File: src/rtl/mips_pkg.sv
// Shared MIPS decode definitions: opcode/funct encodings, ALU operation enum,
// ID/EX control-bit positions and the combinational instruction decoder.
package mips_pkg;

  localparam logic [5:0] OP_RTYPE = 6'h00;
  localparam logic [5:0] OP_J     = 6'h02;
  localparam logic [5:0] OP_JAL   = 6'h03;
  localparam logic [5:0] OP_BEQ   = 6'h04;
  localparam logic [5:0] OP_BNE   = 6'h05;
  localparam logic [5:0] OP_ADDI  = 6'h08;
  localparam logic [5:0] OP_SLTI  = 6'h0A;
  localparam logic [5:0] OP_ANDI  = 6'h0C;
  localparam logic [5:0] OP_ORI   = 6'h0D;
  localparam logic [5:0] OP_LUI   = 6'h0F;
  localparam logic [5:0] OP_LW    = 6'h23;
  localparam logic [5:0] OP_SW    = 6'h2B;

  localparam logic [5:0] FN_SLL = 6'h00;
  localparam logic [5:0] FN_SRL = 6'h02;
  localparam logic [5:0] FN_JR  = 6'h08;
  localparam logic [5:0] FN_ADD = 6'h20;
  localparam logic [5:0] FN_SUB = 6'h22;
  localparam logic [5:0] FN_AND = 6'h24;
  localparam logic [5:0] FN_OR  = 6'h25;
  localparam logic [5:0] FN_SLT = 6'h2A;

  typedef enum logic [3:0] {
    ALU_ADD = 4'd0,
    ALU_SUB = 4'd1,
    ALU_AND = 4'd2,
    ALU_OR  = 4'd3,
    ALU_SLT = 4'd4,
    ALU_SLL = 4'd5,
    ALU_SRL = 4'd6,
    ALU_LUI = 4'd7
  } alu_op_t;

  localparam int CTRL_W          = 9;
  localparam int CTRL_REG_WRITE  = 8;
  localparam int CTRL_MEM_READ   = 7;
  localparam int CTRL_MEM_WRITE  = 6;
  localparam int CTRL_MEM_TO_REG = 5;
  localparam int CTRL_ALU_SRC    = 4;
  localparam int CTRL_REG_DST    = 3;
  localparam int CTRL_BRANCH     = 2;
  localparam int CTRL_BRANCH_NE  = 1;
  localparam int CTRL_JUMP       = 0;

  // Bits that must never fire for an unsupported encoding.
  localparam logic [CTRL_W-1:0] CTRL_KILL_MASK = (CTRL_W'(1) << CTRL_REG_WRITE)
                                               | (CTRL_W'(1) << CTRL_MEM_WRITE)
                                               | (CTRL_W'(1) << CTRL_BRANCH)
                                               | (CTRL_W'(1) << CTRL_JUMP);

  typedef struct packed {
    logic [CTRL_W-1:0] ctrl;
    alu_op_t           alu_op;
    logic [31:0]       imm;
    logic [4:0]        rd;
    logic              link;
    logic              illegal;
  } dec_t;

  function automatic dec_t decode(input logic [31:0] instr);
    dec_t       d;
    logic [5:0] op;
    logic [5:0] funct;
    op        = instr[31:26];
    funct     = instr[5:0];
    d.ctrl    = '0;
    d.alu_op  = ALU_ADD;
    d.imm     = {{16{instr[15]}}, instr[15:0]};
    d.rd      = instr[15:11];
    d.link    = 1'b0;
    d.illegal = 1'b0;
    case (op)
      OP_RTYPE: begin
        d.ctrl[CTRL_REG_DST]   = 1'b1;
        d.ctrl[CTRL_REG_WRITE] = 1'b1;
        case (funct)
          FN_ADD:  d.alu_op = ALU_ADD;
          FN_SUB:  d.alu_op = ALU_SUB;
          FN_AND:  d.alu_op = ALU_AND;
          FN_OR:   d.alu_op = ALU_OR;
          FN_SLT:  d.alu_op = ALU_SLT;
          FN_SLL:  d.alu_op = ALU_SLL;
          FN_SRL:  d.alu_op = ALU_SRL;
          FN_JR: begin
            d.ctrl[CTRL_REG_WRITE] = 1'b0;
            d.ctrl[CTRL_JUMP]      = 1'b1;
          end
          default: d.illegal = 1'b1;
        endcase
      end
      OP_ADDI: d.ctrl = CTRL_W'(9'h110);
      OP_SLTI: begin
        d.ctrl   = CTRL_W'(9'h110);
        d.alu_op = ALU_SLT;
      end
      OP_ANDI: begin
        d.ctrl   = CTRL_W'(9'h110);
        d.alu_op = ALU_AND;
        d.imm    = {16'h0000, instr[15:0]};
      end
      OP_ORI: begin
        d.ctrl   = CTRL_W'(9'h110);
        d.alu_op = ALU_OR;
        d.imm    = {16'h0000, instr[15:0]};
      end
      OP_LUI: begin
        d.ctrl   = CTRL_W'(9'h110);
        d.alu_op = ALU_LUI;
        d.imm    = {instr[15:0], 16'h0000};
      end
      OP_LW: d.ctrl = CTRL_W'(9'h1B0);
      OP_SW: d.ctrl = CTRL_W'(9'h050);
      OP_BEQ: begin
        d.ctrl[CTRL_BRANCH] = 1'b1;
        d.alu_op            = ALU_SUB;
      end
      OP_BNE: begin
        d.ctrl[CTRL_BRANCH]    = 1'b1;
        d.ctrl[CTRL_BRANCH_NE] = 1'b1;
        d.alu_op               = ALU_SUB;
      end
      OP_J: d.ctrl[CTRL_JUMP] = 1'b1;
      OP_JAL: begin
        d.ctrl[CTRL_JUMP]      = 1'b1;
        d.ctrl[CTRL_REG_WRITE] = 1'b1;
        d.link                 = 1'b1;
        d.rd                   = 5'd31;  // link register is the implicit destination
      end
      default: d.illegal = 1'b1;
    endcase
    if (d.illegal) d.ctrl = d.ctrl & ~CTRL_KILL_MASK;
    return d;
  endfunction

endpackage

File: src/rtl/instruction_decode_register_file.sv
// 32x32 architectural register file, two combinational read ports, one write port.
// ID_WB_BYPASS_EN: forward same-cycle write data to a matching read port.
module register_file (
  input  logic        clk,
  input  logic        rst_n,
  input  logic [4:0]  ra,
  input  logic [4:0]  rb,
  output logic [31:0] rdata_a,
  output logic [31:0] rdata_b,
  input  logic        wen,
  input  logic [4:0]  waddr,
  input  logic [31:0] wdata
);

  logic [31:0] regs [32];
  logic        wr_live;

  assign wr_live = wen && (waddr != 5'd0);

  // NOTE: the whole array sits on the async reset because the pipeline relies on
  // every register reading 0 after reset; this forces flops rather than an SRAM macro.
  always_ff @(posedge clk or negedge rst_n) begin
    if (!rst_n) begin
      for (int i = 0; i < 32; i++) regs[i] <= '0;
    end else if (wr_live) begin
      regs[waddr] <= wdata;
    end
  end

  // NOTE: every output gets a value before any condition, so no latch can form.
  always_comb begin
    rdata_a = (ra == 5'd0) ? 32'h0 : regs[ra];
    rdata_b = (rb == 5'd0) ? 32'h0 : regs[rb];
`ifdef ID_WB_BYPASS_EN
    if (wr_live && (waddr == ra)) rdata_a = wdata;
    if (wr_live && (waddr == rb)) rdata_b = wdata;
`endif
  end

endmodule

File: src/rtl/instruction_decode.sv
// MIPS decode stage: realigns fetch PC with SRAM data, decodes, reads operands
// and registers the ID/EX slot. ID_WB_BYPASS_EN enables write-back forwarding.
module instruction_decode
  import mips_pkg::*;
#(
  parameter int IM_AW = 11
) (
  input  logic        clk,
  input  logic        rst_n,
  input  logic [31:0] pc_next,
  input  logic        im_cen,
  input  logic [31:0] im_dataout,
  input  logic        flush,
  input  logic        wb_en,
  input  logic [4:0]  wb_addr,
  input  logic [31:0] wb_data,
  output logic        id_valid,
  output logic [31:0] id_pc_next,
  output logic [4:0]  id_rs,
  output logic [4:0]  id_rt,
  output logic [4:0]  id_rd,
  output logic [4:0]  id_shamt,
  output logic [31:0] id_rs_data,
  output logic [31:0] id_rt_data,
  output logic [31:0] id_imm,
  output logic [25:0] id_jtarget,
  output logic [3:0]  id_alu_op,
  output logic [8:0]  id_ctrl,
  output logic        id_link,
  output logic        id_illegal
);

  // An out-of-range SRAM address width leaves the stage permanently idle.
  localparam bit IM_AW_OK = (IM_AW > 0) && (IM_AW <= 30);

  logic        a_v;
  logic [31:0] a_pc;
  logic        load_v;
  dec_t        dec;
  logic [31:0] rs_data;
  logic [31:0] rt_data;

  // NOTE: sequential state uses non-blocking assignments so every flop samples
  // pre-edge values regardless of process ordering.
  always_ff @(posedge clk or negedge rst_n) begin
    if (!rst_n) begin
      a_v  <= 1'b0;
      a_pc <= '0;
    end else begin
      a_v  <= ~im_cen & ~flush & IM_AW_OK;
      a_pc <= pc_next;
    end
  end

  register_file u_rf (
    .clk     (clk),
    .rst_n   (rst_n),
    .ra      (im_dataout[25:21]),
    .rb      (im_dataout[20:16]),
    .rdata_a (rs_data),
    .rdata_b (rt_data),
    .wen     (wb_en),
    .waddr   (wb_addr),
    .wdata   (wb_data)
  );

  always_comb dec = decode(im_dataout);

  assign load_v = a_v & ~flush;

  always_ff @(posedge clk or negedge rst_n) begin
    if (!rst_n) begin
      id_valid   <= 1'b0;
      id_pc_next <= '0;
      id_rs      <= '0;
      id_rt      <= '0;
      id_rd      <= '0;
      id_shamt   <= '0;
      id_rs_data <= '0;
      id_rt_data <= '0;
      id_imm     <= '0;
      id_jtarget <= '0;
      id_alu_op  <= '0;
      id_ctrl    <= '0;
      id_link    <= 1'b0;
      id_illegal <= 1'b0;
    end else begin
      id_valid   <= load_v;
      id_pc_next <= a_pc;
      id_rs      <= im_dataout[25:21];
      id_rt      <= im_dataout[20:16];
      id_rd      <= dec.rd;
      id_shamt   <= im_dataout[10:6];
      id_rs_data <= rs_data;
      id_rt_data <= rt_data;
      id_imm     <= dec.imm;
      id_jtarget <= im_dataout[25:0];
      id_alu_op  <= dec.alu_op;
      // A dead slot must carry no side effects downstream.
      id_ctrl    <= load_v ? dec.ctrl : '0;
      id_link    <= load_v & dec.link;
      id_illegal <= load_v & dec.illegal;
    end
  end

endmodule

File: config.mk
export PLATFORM = asap7
export DESIGN_NAME = instruction_decode
export DESIGN_NICKNAME = d
export VERILOG_FILES = /design/src/rtl/mips_pkg.sv /design/src/rtl/instruction_decode_register_file.sv /design/src/rtl/instruction_decode.sv
export SDC_FILE = /design/constraint.sdc
export NUM_CORES = 2
export LEC_CHECK = 0
export ABC_AREA = 1
export BUFFER_PORTS_ARGS = -buffer_cell BUFx4_ASAP7_75t_R
export CORE_ASPECT_RATIO = 0.9
export CORE_MARGIN = 1.2
export CORE_UTILIZATION = 50
export CORNER = BC
export DETAILED_ROUTE_END_ITERATION = 16
export PLACE_DENSITY = 0.69
export SLEW_MARGIN = 20
export SYNTH_ARGS = -nofsm -noshare
export SYNTH_HDL_FRONTEND = slang
export SYNTH_HIERARCHICAL = 1
export SYNTH_MINIMUM_KEEP_SIZE = 0
export SYNTH_SLANG_ARGS = --single-unit
File: constraint.sdc
# times in ps, capacitances in fF
create_clock -name clk -period 290 [get_ports clk]
set_input_delay 72.5 -clock clk [delete_from_list [all_inputs] [get_ports clk]]
set_output_delay 72.5 -clock clk [all_outputs]
set_load 10 [all_outputs]
* Yosys cells after proc, flatten, opt, wreduce, memory -nomap -nowiden
Index checks and enable logic that the tools add are counted. W data, S select, Z words.
Storage, ports and cells: register bits 1247, bits of input ports 106
Operators by class: $lt $le $gt $ge 4, eq/ne operators 18, mux-type cells 27, bitwise operators 9, reductions and logical operators 14
Operators by type and width (count):
- $bwmux W1024 | 1
- $bmux W32 S5 | 2
- $mux W32 | 7
- $demux W32 S5 | 1
- $pmux W32 S2 | 1
- $eq A6 B6 Y1 const B | 7
- $eq A6 B4 Y1 const B | 6
- $pmux W4 S6 | 1
- $eq A6 B2 Y1 const B | 3
- $ge A6 B6 Y1 const B | 3
- $mux W9 | 2
- $not A5 Y6 | 3
- $pmux W3 S6 | 1
- $eq A6 B3 Y1 const B | 2
- $logic_not A6 Y1 | 2
- $pmux W4 S3 | 1
- $reduce_or A11 Y1 | 1
- $logic_not A5 Y1 | 2
- $reduce_or A8 Y1 | 1
- $reduce_or A7 Y1 | 1
- $lt A6 B1 Y1 const B | 1
- $mux W1 | 6
- $mux W6 | 1
- $pmux W1 S2 | 3
- 6 further kinds | 13

* Longest topological paths before layout
depth in word-level cells 6, mapped depth 11, mapped depth without buffers 8

* Modules after synthesis
The synthesis kept the hierarchy.
Modules (own cells, without submodules):
- register_file | times used 1, cells each 7963, area each 1006.414 um^2, seq. area each 376.047 um^2
- instruction_decode | times used 1, cells each 563, area each 101.491 um^2, seq. area each 78.090 um^2

* Worst setup path after synthesis
No wires, ideal clock.
kind input to register, start point input port im_dataout[18], end point register id_rt_data[4], setup time 15.0 ps, data arrival time 206.5 ps, data required time 275.0 ps, slack 68.5 ps, stages 8, path buffers 3, cell sequence BUFx3 INVx2 BUFx2 BUFx2 OAI21x1 AOI21x1 OAI21x1 NAND2x1
Between the ends: word-level cells in the longest chain between the ends 5, elaborated cells between the ends (all ways) 6, those cells by class mux: 4; bitwise: 1; reduce/logical: 1
Ends and longest elaborated chain:
- from (decl) | line instruction_decode.sv:12 | input logic [31:0] im_dataout,
- $not A5 Y6 (not written as such) | line instruction_decode_register_file.sv:33 | rdata_b = (rb == 5'd0) ? 32'h0 : regs[rb];
- $bmux W32 S5 | line instruction_decode_register_file.sv:33
- $mux W32 (not written as such) (2 in a row) | line instruction_decode_register_file.sv:33
- $mux W32 * | line instruction_decode_register_file.sv:33
- named net rt_data[4] | line instruction_decode.sv:41 | logic [31:0] rt_data;
- to (signal assigned) | line instruction_decode.sv:95 | id_rt_data <= rt_data;
- to (decl) | line instruction_decode.sv:24 | output logic [31:0] id_rt_data,
The timed path passes the listed nets; every way through them passes the cells marked *. The select of a mux whose other input is x is not followed. A chain may end at the register's enable or synchronous reset.

* Worst setup path in the final report
start point register id_rt_data[25], end point output port id_rt_data[25]
No word-level cell between the ends.

==> results.py <==
metrics = {
    "min_path": {
        "min_from": "pc_next[8]",
        "hold_depth": 3,
        "hold_path_class": "in2reg",
        "min_to": "a_pc[8]$_DFF_PN0_",
    },
    "power_and_ir_drop": {
        "peakVddDrop_uv": 7120,
        "p_leak_nw": 610,
        "powerDensity_nw_per_um2": 14900,
        "power_mw": 18.6,
    },
    "finish": {
        "fin_util_pct": 57.2,
        "most-common-layout-cells": "NOR2x1, DFFASRHQNx1, TIEHIx1",
        "drive_gt1_share_pct": 15.3,
        "stdcell_count": 10500,
        "final_area_sq_um": 1250,
        "num_antenna_cells": 0,
        "area_delta_synth_final_pct": 13.3,
        "final_nets": 10200,
        "layout_commonest_cell": "NOR2x1",
    },
    "die": {
        "rows": 164,
        "dieHeight_microns": 47.1,
        "pin_count": 296,
        "core_area_sq_um": 2200,
        "initial_core_util_pct": 50.5,
        "die_area_sq_um": 2450,
        "die_x_microns": 52.0,
    },
    "global_route": {
        "grt_max_degree": 70,
        "overflow": 0,
        "grt_pass1_wl_microns": 47300,
        "first_global_vias": 72600,
        "grt_usage_pct": 15.9,
    },
    "timing": {
        "tns_ps": 0,
        "fin_crit_ps": 259,
        "fin_crit_sh_pct": 89.1,
        "whs_ps": 17.6,
        "rsz0062_at_grt": "false",
        "max_freq_mhz": 3870,
        "worst_pin_slew_ps": 221,
        "final.setup_skew_ps": 13.7,
        "setup_viol": 0,
        "setup_ws_ps": 31.5,
        "maxSlewViolCount": 0,
        "slew_headroom_pct": 30.9,
        "hold_viol": 0,
    },
    "worst_setup_path": {
        "rr_endpoint": "id_rs_data[5]$_DFF_PN0_",
        "reg2reg_depth": 7,
        "crit_required_ps": 218,
        "rrSetupSlack_ps": 129,
        "path_max_fanout": 1,
        "criticalPathCategory": "reg2out",
        "startpoint_type": "register",
        "cp.arrival_ps": 186,
        "r2r_start": "u_rf/regs[357]$_DFFE_PN0P_",
        "setup.worst_path.end_class": "primary output",
    },
    "detailed_routing": {
        "ant_nets": 0,
        "dr_wl_m4_microns": 5240,
        "wire_per_inst_microns": 3.14,
        "totalWireLength_microns": 33100,
        "vias_per_cell": 8.05,
        "route.m3.wl_microns": 16300,
        "m2_length_microns": 10800,
        "vias": 84800,
        "drcViolationCount": 0,
        "dr.first_iter.drc_count": 1967,
        "firstDrtPassIters": 4,
    },
    "clock_tree": {
        "clk_pin_slew_ps": 17,
        "numCtsBuffers": 66,
        "htree_levels": 3,
        "cts_tree": "built",
        "cts_num_sinks": 1198,
        "cts_post_setup_buffers_inserted": 0,
        "cts-root-buf": "BUFx16f",
        "ctsLongestPathBuffers": 3,
        "insertion_delay_ps": 85,
        "cts.repair.resized": 0,
    },
    "placed_design": {
        "post-place-ws_ps": 2.83,
        "dp.cells": 10300,
        "gp_congestion": 0.620,
        "portBuffers": 294,
        "dp_hpwl_microns": 22900,
        "placed_cell_area_sq_um": 1210,
    },
    "logic_synthesis": {
        "synth_cell_types": 32,
        "synth_area_sq_um": 1110,
        "ys_seq_area_share_pct": 41.0,
        "synth-seq-cells": 1198,
        "syn_avg_cell_area_sq_um": 0.130,
        "syn_inst": 8526,
        "yosysWarnings": 33,
    },
    "run": {
        "drv_cap": 0,
    },
    "run_status": {
        "status": "complete, no violations",
    },
}
where the power goes:
part / internal [mW] / switching [mW] / total [mW]
sequential: 6.42 / 0.736 / 7.15
combinational: 2.14 / 3.48 / 5.62
clock: 3.48 / 2.38 / 5.86
worst max path at each step:
stage               slack, ps                startpoint                       to
floorplan                  68            im_dataout[18]  id_rt_data[4]$_DFF_PN0_
global placement            3            im_dataout[21]  id_rs_data[9]$_DFF_PN0_
detailed placement          3            im_dataout[21]  id_rs_data[9]$_DFF_PN0_
CTS                        12   id_rs_data[5]$_DFF_PN0_            id_rs_data[5]
global route               18  id_rt_data[25]$_DFF_PN0_           id_rt_data[25]
finish                     31  id_rt_data[25]$_DFF_PN0_           id_rt_data[25]
sequential cells by signal, summed over array words and instances, names as in the netlist:
signal,cells
a_pc,32
a_v,1
id_alu_op,3
id_ctrl,8
id_illegal,1
id_imm,32
id_jtarget,26
id_link,1
id_pc_next,32
id_rd,5
id_rs_data,32
id_rt_data,32
id_valid,1
u_rf/regs,992
timing repair:
action	4_1_cts	5_1_grt
hold buffers	146	0
hold endpoints to repair	136	0
endpoints found under the setup margin	0	0
layout make-up:
class / instances / area, sq um
fillers: 11400 / 940
multi-input cells: 5634 / 555
flip-flops and latches: 1198 / 454
repair buffers: 959 / 100
tie cells: 1199 / 52.4
inverters: 1013 / 44.9
clock buffers: 101 / 33.7
well taps: 411 / 12.0
clock inverters: 16 / 2.45
layer usage:
layer  global-route usage (%)  part of all wire, %  up-vias
M1                          -                    -    28800
M2                       37.6                   32    48100
M3                       32.9                   49     7363
M4                       4.84                   16      499
M5                       2.41                  2.4        2
M6                          0               0.0030        0
M7                          0                    0        -
critical path, cell delays in order (launching register included):
cell         delay [ps]
DFFASRHQNx1          60
INVx1                13
BUFx4                26
synth_stat cells (all sizes together):
| library cell | count | area [sq um] |
|---|---|---|
| AND4 | 2 | 0.204 |
| AND3 | 15 | 1.31 |
| INV | 1013 | 44.5 |
| OR2 | 4 | 0.350 |
| OA21 | 268 | 27.4 |
| OAI22 | 8 | 1.17 |
| AO21 | 1021 | 89.5 |
| AOI211 | 65 | 11.4 |
| TIEHI | 2 | 0.0875 |
| OAI21 | 775 | 90.4 |
| NAND3 | 7 | 1.52 |
| NOR2 | 1430 | 126 |
| TIELO | 1 | 0.0437 |
| BUF | 678 | 54.2 |
| OR4 | 1 | 0.102 |
| DFFASRHQN | 1198 | 454 |
| AND2 | 130 | 11.5 |
| NAND2 | 1151 | 103 |
| AOI21 | 676 | 78.8 |
| NOR3 | 81 | 13.0 |
cell families (layout without fill, tap and decap cells):
| kind of cell | count (synthesis) | after routing | synth area share [%] |
|---|---|---|---|
| and+or+nand+nor | 2821 | 2821 | 23.1 |
| AOI/OAI and AO/OA | 2813 | 2813 | 27.0 |
| buffers and inverters | 1691 | 2089 | 8.91 |
| DFF | 1198 | 1198 | 41.0 |
| other | 3 | 1199 | 0.0118 |
(Power assumes the default switching activity.)
